$ cat src/rtl/ps2_pkg.sv
`default_nettype none
// ============================================================================
// Module      : ps2_pkg
// Description : Shared definitions for the PS/2 key tracking path:
//               set-2 scan-code constants, move-code constants, the prefix
//               FSM state type and small move-code helper functions.
// Revision    : 1.0 - initial release
// ============================================================================
package ps2_pkg;

    // Prefix / special scan bytes
    localparam logic [7:0] SC_E0    = 8'hE0;
    localparam logic [7:0] SC_F0    = 8'hF0;
    localparam logic [7:0] SC_E1    = 8'hE1;

    // Non-extended game keys
    localparam logic [7:0] SC_W     = 8'h1D;
    localparam logic [7:0] SC_A     = 8'h1C;
    localparam logic [7:0] SC_S     = 8'h1B;
    localparam logic [7:0] SC_D     = 8'h23;
    localparam logic [7:0] SC_SPACE = 8'h29;

    // Extended (E0-prefixed) arrow keys
    localparam logic [7:0] SC_UP    = 8'h75;
    localparam logic [7:0] SC_LEFT  = 8'h6B;
    localparam logic [7:0] SC_DOWN  = 8'h72;
    localparam logic [7:0] SC_RIGHT = 8'h74;

    // Move codes
    localparam logic [2:0] MV_NONE   = 3'b000;
    localparam logic [2:0] MV_UP     = 3'b001;
    localparam logic [2:0] MV_LEFT   = 3'b010;
    localparam logic [2:0] MV_DOWN   = 3'b011;
    localparam logic [2:0] MV_RIGHT  = 3'b100;
    localparam logic [2:0] MV_ACTION = 3'b101;

    // Prefix-tracking FSM
    typedef enum logic [1:0] {
        ST_IDLE     = 2'd0,
        ST_GOT_E0   = 2'd1,
        ST_GOT_F0   = 2'd2,
        ST_GOT_E0F0 = 2'd3
    } ps2_state_e;

    // Held-bitmap position of a move code: bit (code-1); none maps to zero.
    function automatic logic [4:0] mv_to_onehot(input logic [2:0] code);
        logic [4:0] oh;
        oh = 5'b00000;
        case (code)
            MV_UP:     oh = 5'b00001;
            MV_LEFT:   oh = 5'b00010;
            MV_DOWN:   oh = 5'b00100;
            MV_RIGHT:  oh = 5'b01000;
            MV_ACTION: oh = 5'b10000;
            default:   oh = 5'b00000;
        endcase
        return oh;
    endfunction

    // Fixed priority: up > left > down > right > action.
    function automatic logic [2:0] prio_move(input logic [4:0] held);
        logic [2:0] mv;
        if (held[0])      mv = MV_UP;
        else if (held[1]) mv = MV_LEFT;
        else if (held[2]) mv = MV_DOWN;
        else if (held[3]) mv = MV_RIGHT;
        else if (held[4]) mv = MV_ACTION;
        else              mv = MV_NONE;
        return mv;
    endfunction

endpackage
`default_nettype wire

$ cat src/rtl/ps2_keymap.sv
`default_nettype none
// ============================================================================
// Module      : ps2_keymap
// Description : Combinational scan-code map. Translates {extended, byte}
//               into a hit flag, the 3-bit move code and the one-hot
//               held-bitmap position.
// Ports       : ext_i     - byte was preceded by E0
//               byte_i    - scan byte
//               hit_o     - byte is a tracked game key
//               code_o    - move code (MV_NONE when no hit)
//               onehot_o  - held-bitmap bit for the key (zero when no hit)
// Revision    : 1.0 - initial release
// ============================================================================
module ps2_keymap
    import ps2_pkg::*;
(
    input  logic       ext_i,
    input  logic [7:0] byte_i,
    output logic       hit_o,
    output logic [2:0] code_o,
    output logic [4:0] onehot_o
);

    always_comb begin
        code_o = MV_NONE;
        if (!ext_i) begin
            case (byte_i)
                SC_W:     code_o = MV_UP;
                SC_A:     code_o = MV_LEFT;
                SC_S:     code_o = MV_DOWN;
                SC_D:     code_o = MV_RIGHT;
                SC_SPACE: code_o = MV_ACTION;
                default:  code_o = MV_NONE;
            endcase
        end else begin
            case (byte_i)
                SC_UP:    code_o = MV_UP;
                SC_LEFT:  code_o = MV_LEFT;
                SC_DOWN:  code_o = MV_DOWN;
                SC_RIGHT: code_o = MV_RIGHT;
                default:  code_o = MV_NONE;
            endcase
        end
        hit_o    = (code_o != MV_NONE);
        onehot_o = mv_to_onehot(code_o);
    end

endmodule
`default_nettype wire

$ cat src/rtl/ps2_key_tracker.sv
`default_nettype none
// ============================================================================
// Module      : ps2_key_tracker
// Description : Tracks PS/2 set-2 make/break/extended sequences for the game
//               keys, keeps a held-key bitmap, and produces a registered move
//               code plus a one-cycle pulse on each genuine new press.
//               Typematic repeats of an already-held key are ignored.
// Ports       : clk          - system clock
//               resetn       - asynchronous active-low reset
//               rx_done_tick - one-cycle strobe, rx_data holds a new byte
//               rx_data      - received scan byte
//               held         - held bitmap {action,right,down,left,up}
//               move         - current move code
//               press_tick   - one-cycle pulse on a new press
//               press_code   - move code of the last new press
// Revision    : 1.0 - initial release
// ============================================================================
module ps2_key_tracker
    import ps2_pkg::*;
#(
    parameter int TIMEOUT_CYCLES = 1_000_000
) (
    input  logic       clk,
    input  logic       resetn,
    input  logic       rx_done_tick,
    input  logic [7:0] rx_data,
    output logic [4:0] held,
    output logic [2:0] move,
    output logic       press_tick,
    output logic [2:0] press_code
);

    localparam int               CNT_W       = $clog2(TIMEOUT_CYCLES + 1);
    localparam logic [CNT_W-1:0] TIMEOUT_VAL = CNT_W'(TIMEOUT_CYCLES);

    ps2_state_e       state_q, state_d;
    logic [CNT_W-1:0] cnt_q, cnt_d;
    logic [4:0]       wasd_q, wasd_d;     // WASD + Space
    logic [4:0]       arrow_q, arrow_d;   // E0 arrows
    logic [4:0]       held_q, held_d;
    logic [2:0]       move_q, move_d;
    logic             press_tick_q, press_tick_d;
    logic [2:0]       press_code_q, press_code_d;

    logic             w_ext;
    logic             w_is_make;
    logic             w_is_break;
    logic             w_hit;
    logic [2:0]       w_code;
    logic [4:0]       w_oh;

    // Extended-ness is a property of the state the byte arrives in.
    assign w_ext = (state_q == ST_GOT_E0) || (state_q == ST_GOT_E0F0);

    ps2_keymap u_keymap (
        .ext_i    (w_ext),
        .byte_i   (rx_data),
        .hit_o    (w_hit),
        .code_o   (w_code),
        .onehot_o (w_oh)
    );

    // Prefix FSM and timeout counter. A byte on the expiry cycle takes
    // precedence because the tick branch is evaluated first.
    always_comb begin
        state_d    = state_q;
        cnt_d      = cnt_q;
        w_is_make  = 1'b0;
        w_is_break = 1'b0;
        if (rx_done_tick) begin
            cnt_d = '0;
            case (state_q)
                ST_IDLE: begin
                    if (rx_data == SC_E0)      state_d = ST_GOT_E0;
                    else if (rx_data == SC_F0) state_d = ST_GOT_F0;
                    else if (rx_data != SC_E1) w_is_make = 1'b1;
                end
                ST_GOT_E0: begin
                    if (rx_data == SC_F0) begin
                        state_d = ST_GOT_E0F0;
                    end else if (rx_data != SC_E0) begin
                        w_is_make = 1'b1;
                        state_d   = ST_IDLE;
                    end
                end
                ST_GOT_F0, ST_GOT_E0F0: begin
                    w_is_break = 1'b1;
                    state_d    = ST_IDLE;
                end
                default: state_d = ST_IDLE;
            endcase
        end else if (state_q != ST_IDLE) begin
            if (cnt_q == TIMEOUT_VAL) begin
                state_d = ST_IDLE;
                cnt_d   = '0;
            end else begin
                cnt_d = cnt_q + CNT_W'(1);
            end
        end else begin
            cnt_d = '0;
        end
    end

    // Key vectors, press pulse and move selection, all from next-state
    // values so every output updates in the cycle after the byte.
    always_comb begin
        wasd_d       = wasd_q;
        arrow_d      = arrow_q;
        press_tick_d = 1'b0;
        press_code_d = press_code_q;

        if (w_is_make && w_hit) begin
            if (w_ext) begin
                if ((arrow_q & w_oh) == 5'b00000) begin
                    arrow_d      = arrow_q | w_oh;
                    press_tick_d = 1'b1;
                    press_code_d = w_code;
                end
            end else begin
                if ((wasd_q & w_oh) == 5'b00000) begin
                    wasd_d       = wasd_q | w_oh;
                    press_tick_d = 1'b1;
                    press_code_d = w_code;
                end
            end
        end

        if (w_is_break && w_hit) begin
            if (w_ext) arrow_d = arrow_q & ~w_oh;
            else       wasd_d  = wasd_q  & ~w_oh;
        end

        held_d = wasd_d | arrow_d;

        // press_code doubles as the last-pressed key record.
        if ((held_d & mv_to_onehot(press_code_d)) != 5'b00000)
            move_d = press_code_d;
        else
            move_d = prio_move(held_d);
    end

    always_ff @(posedge clk or negedge resetn) begin
        if (!resetn) begin
            state_q      <= ST_IDLE;
            cnt_q        <= '0;
            wasd_q       <= 5'b00000;
            arrow_q      <= 5'b00000;
            held_q       <= 5'b00000;
            move_q       <= MV_NONE;
            press_tick_q <= 1'b0;
            press_code_q <= MV_NONE;
        end else begin
            state_q      <= state_d;
            cnt_q        <= cnt_d;
            wasd_q       <= wasd_d;
            arrow_q      <= arrow_d;
            held_q       <= held_d;
            move_q       <= move_d;
            press_tick_q <= press_tick_d;
            press_code_q <= press_code_d;
        end
    end

    assign held       = held_q;
    assign move       = move_q;
    assign press_tick = press_tick_q;
    assign press_code = press_code_q;

endmodule
`default_nettype wire

$ cat config.mk
export PLATFORM = asap7
export DESIGN_NAME = ps2_key_tracker
export DESIGN_NICKNAME = d
export VERILOG_FILES = /design/src/rtl/ps2_pkg.sv /design/src/rtl/ps2_keymap.sv /design/src/rtl/ps2_key_tracker.sv
export SDC_FILE = /design/constraint.sdc
export NUM_CORES = 1
export LEC_CHECK = 0
export BUFFER_PORTS_ARGS = -buffer_cell BUFx2_ASAP7_75t_R
export CAP_MARGIN = 30
export CORE_MARGIN = 0.75
export CORE_UTILIZATION = 40
export CORNER = TC
export DETAILED_ROUTE_END_ITERATION = 16
export GPL_TIMING_DRIVEN = 0
export HOLD_SLACK_MARGIN = 6.0
export MAX_ROUTING_LAYER = M5
export PLACE_DENSITY = 0.58
export SLEW_MARGIN = 0
export SYNTH_ARGS = -nofsm -noshare
export SYNTH_HDL_FRONTEND = slang
export SYNTH_SLANG_ARGS = --single-unit
$ cat constraint.sdc
# times in ps, capacitances in fF
create_clock -name clk -period 1150 [get_ports clk]
set_input_delay 230 -clock clk [delete_from_list [all_inputs] [get_ports clk]]
set_output_delay 230 -clock clk [all_outputs]
set_load 1 [all_outputs]
==> reports/results.tsv, run 1 <==
metric	value	unit
router iterations before antenna repair	2	
die height	11.34	um
Synth Register Bits	43	
Clock Skew	5.791	ps
unrepaired setup endpoints after global routing	false	
Lkg Pwr	0.03276	uW
DR iter-0 viols	91	
gr ovfl total	0	
CTS Buffer Depth	2	
final core occ	46.86	%
Critical Path AT	614	ps
Antenna Nets Post-Route	0	
H-Tree Depth	2	
share of async-settable or async-resettable flops after synthesis	100.0	%
TritonCTS Sinks	43	
final-report hold violation count	0	
nets	369	
status	finished, final reports clean	
# diodes	0	
Finished Cell Area	44.76	um2
Post-CTS Hold Buffers	0	
Worst EP required	1184	ps
M3 WL	335	um
register area	16.30	um2
Core Area	95.53	um2
first-pass GRT wire length	1153	um
Slew Viols, Final	0	
largest net degree at the start of global routing	44	
M4 routed WL	34	um
Final min period	580.6	ps
top layer in use	M5	
starting density of the core	40.51	%
GP Congestion	0.5608	
Rows	36	
wl on M2	311	um
Fill cells	557	
Final setup violation count	0	
DR vias	2818	
Hold WC Path Type	reg -> reg	
hpwl dp	536	um
register area share after synthesis	42.13	%
register clock-pin slew on the reported worst setup and hold paths	41	ps
top post-synthesis cells by area	DFFASRHQNx1 (42%), AND3x1 (7.0%), NAND2x1 (5.0%)	
cts bufs inserted	5	
slew margin rel.	38.78	%
YS warnings	1	
Routed WL	696	um
setup_tns	0	ps
Post-synth top flop	DFFASRHQNx1	
fmax	1722	MHz
final worst-path cycle share	50.49	%
IO buf count	20	
wire length per cell	1.619	um
library cells used by synthesis	35	
Setup Fix Bufs, Post-CTS	0	
via/cell ratio	6.553	
worst-skew pair later-pin latency	55	ps
post-synth top area share	42.13	%
CP Launch Type	input port	
io pins	23	
vias in the first global route	2586	
Max VDD drop	0.7260	mV
post_cts resized	0	
Pwr per Cell Area	1781	nW/um2
DR DRC count	0	
Overall Global Routing Usage	9.070	%
TritonCTS clock tree	built	
Die Area	128.5	um2
Crit. End Element	register	
Mapped Area	38.70	um2
multi-input combinational cell area	19.89	um2
die width	11.34	um
mean post-synth cell area	0.1339	um2
CTS Root Cell	BUFx2	
top post-synthesis cells by count	DFFASRHQNx1 (43), INVx1 (41), AND3x1 (31), NAND2x1 (22), OR3x1 (22)	
Min Hold Slack	68.27	ps
dpl cell area	44.09	um2
share of cells above drive strength 1	25.70	%
Syn Inst Count	289	
Reg2Reg Setup Slack	644	ps
Crit Path Category	in -> reg	
Overall Power	79.72	uW
Slew @ Worst Pin	195.9	ps
Max Fanout on Critical Path	10	
max cap viols	0	
top-count cell post-synth	DFFASRHQNx1	
Syn-to-layout area delta	15.68	%
area leader, netlist	DFFASRHQNx1	
## path summary, 6_finish.rpt
check,from,end,cells after the start
setup / recovery,rx_data[4],move[2],14
hold / removal,cnt_q[18],cnt_q[18],2
setup reg to reg,cnt_q[0],cnt_q[18],11
hold reg to reg,cnt_q[18],cnt_q[18],2
max in group asynchronous,resetn,state_q[1],1
min in group asynchronous,resetn,held[4],1
## cell usage in the layout (no fill, tap or decap), drive strengths merged, types with 3 or more instances in the layout
master,instances
AND2,17
AND3,32
AND4,8
AND5,3
AO21,14
AO22,3
AO32,5
AOI211,3
AOI22,3
BUF,34
DFFASRHQN,43
INV,43
NAND2,22
NOR2,4
OA21,16
OA211,3
OAI21,7
OR2,10
OR3,22
OR4,8
TIEHI,43
XOR2,3
## power by group
part,internal [uW],switching (uW)
registers,34.1,0.955
clock network,8.68,14.7
logic,9.66,11.6
total,52.4,27.3
## cell type report
class	count	area share, %
tap	72	4.691
tie	43	4.202
sequential	43	36.42
buffer	8	1.368
multi-input combinational	195	44.43
clock buffer	6	1.270
timing repair buffer	20	3.257
clock inverter	1	0.2280
inverter	42	4.137
## metrics by stage
step	instances	worst slack, ps
finish	430	569.4
global route	430	558.4
CTS	430	571.6
detailed placement	423	508.5
global placement	423	509.7
floorplan	331	542.6
## layer usage
metal	global-route usage, %	vias to the layer above
M3	14.01	101
M2	16.88	1601
M6	-	0
M5	1.601	0
M7	-	-
M1	-	1105
M4	1.414	11
## state kept, by name, indices dropped and copies added, names as in the netlist
register and count:
press_code 3, state_q 2, held 5, arrow_q 4, move 3, press_tick 1, cnt_q 20, wasd_q 5
## kinds of logic (layout without fill, tap and decap cells)
logic type	count (synthesis)	after routing	share of synthesized area (%)
AND/OR/NAND/NOR	129	129	30.82
AO/OA/AOI/OAI	62	62	18.91
buffers and inverters	50	77	6.368
flip-flops	43	43	42.13
XOR/XNOR	4	4	1.658
other	1	43	0.1130
## critical path, stage by stage
cell     delay (ps)
BUFx2            21
INVx1            21
AND4x1           51
AOI22x1          25
AND2x2           31
BUFx2            32
OR4x1            43
AO22x1           29
BUFx2            27
OA21x2           22
AOI22x1          13
OA21x2           29
NOR3x1           22
OAI21x1          18
Note: power is estimated with default switching activity, not from simulation.
==> run 2, diff against run 1 <==
Settings changed: ABC_AREA set to 1.
Clock period 1150 ps to 590 ps, I/O delays scaled along.
==> reports/results.tsv, run 2 <==
metric	value	unit
TritonCTS clock tree	built	
register clock-pin slew on the reported worst setup and hold paths	25	ps
share of async-settable or async-resettable flops after synthesis	100.0	%
CP bufs+invs	5	
Max VDD drop	1.415	mV
Slew @ Worst Pin	196.2	ps
commonest non-fill, non-tap cell in the layout	INVx1	
die width	12.17	um
starting density of the core	40.62	%
DR DRC count	0	
fmax	1935	MHz
Max Fanout on Critical Path	10	
nets	452	
Lkg Pwr	0.03913	uW
Final min period	516.7	ps
register area share after synthesis	35.82	%
gr ovfl total	0	
final worst-path cycle share	87.57	%
CTS Root Cell	BUFx4	
final-report hold violation count	0	
Top Family by Delay on Critical Path	simple AND/OR/NAND/NOR gates	
Syn-to-layout area delta	14.68	%
largest net degree at the start of global routing	44	
cts bufs inserted	5	
router iterations before antenna repair	3	
Antenna Nets Post-Route	0	
Die Area	148.0	um2
Routed WL	739	um
setup_tns	0	ps
Crit Path Category	in -> reg	
status	finished, final reports clean	
wire length per cell	1.421	um
GP Congestion	0.6002	
worst r2r src	state_q[0]	
DR iter-0 viols	31	
area leader, netlist	DFFASRHQNx1	
share of cells above drive strength 1	19.46	%
Critical Path AT	557	ps
CP Launch Type	input port	
Pwr per Cell Area	3451	nW/um2
H-Tree Depth	2	
Syn Inst Count	370	
top post-synthesis cells by count	INVx1 (64), NOR2x1 (53), NAND2x1 (49), DFFASRHQNx1 (43), AND3x1 (26)	
Overall Global Routing Usage	8.453	%
max cap viols	0	
YS warnings	1	
Top reg by flops	cnt_q	
Final setup violation count	0	
DR vias	3053	
die height	12.17	um
CTS Buffer Depth	2	
Largest register FFs	20	
top post-synthesis cells by area	DFFASRHQNx1 (36%), NOR2x1 (10%), NAND2x1 (9.4%)	
first-pass GRT wire length	1289	um
Post-CTS Hold Buffers	0	
# diodes	0	
Setup Fix Bufs, Post-CTS	0	
Slew Viols, Final	0	
IO buf count	22	
Mapped Area	45.50	um2
most frequent cells in the layout	INVx1 (64), NOR2x1 (53), NAND2x1 (49), DFFASRHQNx1 (43), TIEHIx1 (43)	
Core Area	112.0	um2
CP Launch Point	rx_data[4]	
via/cell ratio	5.871	
vias in the first global route	3054	
slew margin rel.	38.69	%
mean post-synth cell area	0.1230	um2
hpwl dp	590.2	um
post-synth top area share	35.82	%
worst-skew pair later-pin latency	57	ps
TritonCTS Sinks	43	
Hold WC Path Type	reg -> reg	
Synth Register Bits	43	
HP Start	wasd_q[0]	
Rows	39	
Crit. End Element	register	
Cell Chain, Critical Path	BUFx2 > INVx1 > NAND2x1 > NOR2x1 > NAND3x1 > NAND3x1 > NOR2x1 > NAND2x1 > NAND2x2 > INVx3 > BUFx12f > OAI21x1 > NAND2x1 > NAND2x2 > AOI21x1 > NAND2x2 > INVx3 > OAI21x1 > NAND2x2	
CP peak stage delay	43	ps
top-count cell post-synth	INVx1	
Most common cell on crit path	NAND2x2	
unrepaired setup endpoints after global routing	false	
Clock Skew	3.502	ps
Min Hold Slack	59.58	ps
CP max stage cell	NAND3x1	
Worst EP required	631	ps
post_cts resized	0	
Post-synth top flop	DFFASRHQNx1	
io pins	23	
library cells used by synthesis	32	
-- run 2: changes by cell type after synthesis, sizes merged, moves of 6 or more --
cell   previous run  this run
AND3             32        26
OR3              22         7
AOI21             2        16
NAND3             0         7
NAND2            22        56
OR2              10         1
OAI21             7        19
NOR2              4        60
INV              42        72
-- run 2: cell families after synthesis --
logic type      count (synthesis)  share of synthesized area [%]
compound gates                 64                          16.08
buf+inv                        78                          8.907
flops                          43                          35.82
other cells                     1                        0.09612
simple gates                  184                          39.09
-- run 2: worst paths after layout --
check / endpoint / depth (start not counted) / slack [ps]
worst max register to register: move[1] / 17 / 103
worst max-delay path: move[1] / 19 / 73
max in group asynchronous: wasd_q[3] / 1 / 456
worst min-delay path: wasd_q[0] / 1 / 60
min in group asynchronous: cnt_q[1] / 1 / 93
worst min register to register: wasd_q[0] / 1 / 60
-- run 2: metrics by stage --
stage / std cells / setup slack (ps) / power, uW / util (%) / area (um2)
floorplan: 412 / 72.03 / 114.3 / - / 47.34
global placement: 512 / 8.450 / 125.1 / 45.72 / 51.22
detailed placement: 512 / 7.414 / 125.5 / 45.72 / 51.22
CTS: 520 / 73.29 / 182.3 / 46.58 / 52.18
global route: 520 / 52.32 / 187.5 / 46.58 / 52.18
finish: 520 / 73.32 / 180.1 / 46.58 / 52.18
-- run 2: area by class of cell --
type	count	area, um2
multi-input cells	248	25.11
fillers	630	59.84
repair buffers	22	1.604
flip-flops and latches	43	16.30
clock inverters	1	0.07290
clock buffers	7	0.8894
well taps	78	2.274
inverters	72	3.310
tie cells	43	1.881
plain buffers	6	0.7436
-- run 2: routing by layer --
| layer | share of wire (%) | vias to the layer above | wire [um] | global-route usage (%) |
|---|---|---|---|---|
| M1 | - | 1268 | - | - |
| M2 | 42 | 1679 | 313 | 14.88 |
| M3 | 51 | 86 | 375 | 13.69 |
| M4 | 4.7 | 20 | 35 | 1.506 |
| M5 | 2.0 | 0 | 15 | 1.393 |
| M6 | 0 | 0 | 0 | - |
| M7 | 0 | - | 0 | - |
-- run 2: where the power goes --
part / total [uW] / internal (uW) / switching [uW] / leakage, uW
Sequential: 67.9 / 64.4 / 3.51 / 0.00702
Combinational: 55.1 / 19.5 / 35.6 / 0.0309
Clock: 57.0 / 28.8 / 28.2 / 0.00122
Total: 180 / 113 / 67.3 / 0.0391
==> run 3, diff against run 2 <==
Settings changed: CTS_CLUSTER_SIZE set to 40, RECOVER_POWER set to 100.
==> reports/results.tsv, run 3 (synthesis results as in run 2) <==
metric	value	unit
CTS Buffer Depth	2	
commonest non-fill, non-tap cell in the layout	INVx1	
Slew @ Worst Pin	195.2	ps
H-Tree Depth	2	
worst r2r src	state_q[0]	
CP Launch Point	rx_data[4]	
slew margin rel.	38.99	%
Post-CTS Hold Buffers	0	
CTS Root Cell	BUFx4	
Hold WC Path Type	reg -> reg	
CP max stage cell	NAND3x1	
DR DRC count	0	
die width	12.17	um
DR iter-0 viols	28	
wire length per cell	1.423	um
Final min period	532.9	ps
Syn-to-layout area delta	14.00	%
Max VDD drop	1.410	mV
vias in the first global route	3054	
gr ovfl total	0	
final worst-path cycle share	90.31	%
Top reg by flops	cnt_q	
Cells after DPL	512	
status	finished, final reports clean	
Crit Path Category	in -> reg	
setup_tns	0	ps
register clock-pin slew on the reported worst setup and hold paths	25	ps
fin worst setup slack	57.15	ps
nets	452	
TritonCTS Sinks	43	
Max Fanout on Critical Path	10	
Slew Viols, Final	0	
die height	12.17	um
Largest register FFs	20	
Min Hold Slack	59.58	ps
wl on M2	315	um
worst-skew pair later-pin latency	57	ps
# diodes	0	
multi-input combinational cell area	24.87	um2
Routed WL	740	um
Die Area	148.0	um2
router iterations before antenna repair	3	
Most common cell on crit path	NAND2x1	
Cell Chain, Critical Path	BUFx2 > INVx1 > NAND2x1 > NOR2x1 > NAND3x1 > NAND3x1 > NOR2x1 > NAND2x1 > NAND2x2 > INVx1 > BUFx12f > OAI21x1 > NAND2x1 > NAND2x1 > AOI21x1 > NAND2x2 > INVx3 > OAI21x1 > NAND2x2	
IO buf count	22	
Antenna Nets Post-Route	0	
M3 WL	375	um
first-pass GRT wire length	1289	um
post_cts resized	0	
max cap viols	0	
Critical Path AT	574	ps
fmax	1877	MHz
CP Launch Type	input port	
DR vias	3043	
Lkg Pwr	0.03858	uW
io pins	23	
most frequent cells in the layout	INVx1 (68), NOR2x1 (55), NAND2x1 (51), DFFASRHQNx1 (43), TIEHIx1 (43)	
M4 routed WL	33	um
CP bufs+invs	5	
starting density of the core	40.62	%
Worst EP required	631	ps
TritonCTS clock tree	built	
GP Congestion	0.6002	
Finished Cell Area	51.88	um2
Crit. End Element	register	
Setup Fix Bufs, Post-CTS	0	
Fill cells	637	
Clock Skew	3.553	ps
unrepaired setup endpoints after global routing	false	
cts bufs inserted	5	
Top Family by Delay on Critical Path	simple AND/OR/NAND/NOR gates	
via/cell ratio	5.852	
Core Area	112.0	um2
Non-Filler Instances	520	
Rows	39	
dpl cell area	51.22	um2
Overall Global Routing Usage	8.453	%
CP peak stage delay	43	ps
register area	16.30	um2
DP Worst Slack	7.414	ps
Pwr per Cell Area	3453	nW/um2
HP Start	wasd_q[0]	
final-report hold violation count	0	
hpwl dp	590.2	um
largest net degree at the start of global routing	44	
share of cells above drive strength 1	17.65	%
Final setup violation count	0	
## run 3: cell types whose count changed in the layout (fill, tap and decap cells not counted), moves of 2 or more
cell	before	now
INVx1	64	68
INVx2	5	2
NAND2x1	49	51
NAND2x2	7	5
NOR2x1	53	55
NOR2x2	7	5
## run 3: area by class of cell
class,instances,share of cell area (%)
Clock inverter,1,0.1405
Clock buffer,7,1.714
Multi-Input combinational cell,248,47.95
Tap cell,78,4.384
Timing Repair Buffer,22,3.092
Sequential cell,43,31.42
Buffer,6,1.433
Tie cell,43,3.626
Inverter,72,6.239
## run 3: worst register-to-register path, stage by stage, from the launching register on
cell	delay, ps
DFFASRHQNx1	67
BUFx6f	30
NOR3x1	22
NAND2x1	21
OAI21x1	24
INVx1	40
NAND2x1	38
NAND2x2	15
INVx1	22
BUFx12f	26
OAI21x1	37
NAND2x1	33
NAND2x1	26
AOI21x1	30
NAND2x2	20
INVx3	12
OAI21x1	13
NAND2x2	14
## run 3: through the flow
step           power, uW  utilization [%]
4_1_cts            182.3            46.58
6_report           179.1            46.31
5_1_grt            186.4            46.31
3_3_place_gp       125.1            45.72
3_5_place_dp       125.5            45.72
2_1_floorplan      114.3                -
## run 3: final timing paths
kind	to	slack (ps)	cells past startpoint
setup / recovery	move[1]	57	19
min in group asynchronous	cnt_q[1]	92	1
hold reg to reg	wasd_q[0]	60	1
hold / removal	wasd_q[0]	60	1
setup reg to reg	move[1]	86	17
max in group asynchronous	wasd_q[3]	457	1
## run 3: power breakdown
| part | switching [uW] | internal (uW) | total, uW |
|---|---|---|---|
| Clock | 28.3 | 28.8 | 57.1 |
| Sequential | 3.51 | 64.4 | 67.9 |
| Combinational | 35.1 | 19.0 | 54.1 |
| Total | 66.9 | 112 | 179 |
## run 3: per-layer routing
metal	up-vias	global-route usage (%)	share of wire [%]
M1	1268	-	-
M2	1678	14.88	43
M3	77	13.69	51
M4	20	1.506	4.5
M5	0	1.393	2.0
M6	0	-	0
M7	-	-	0
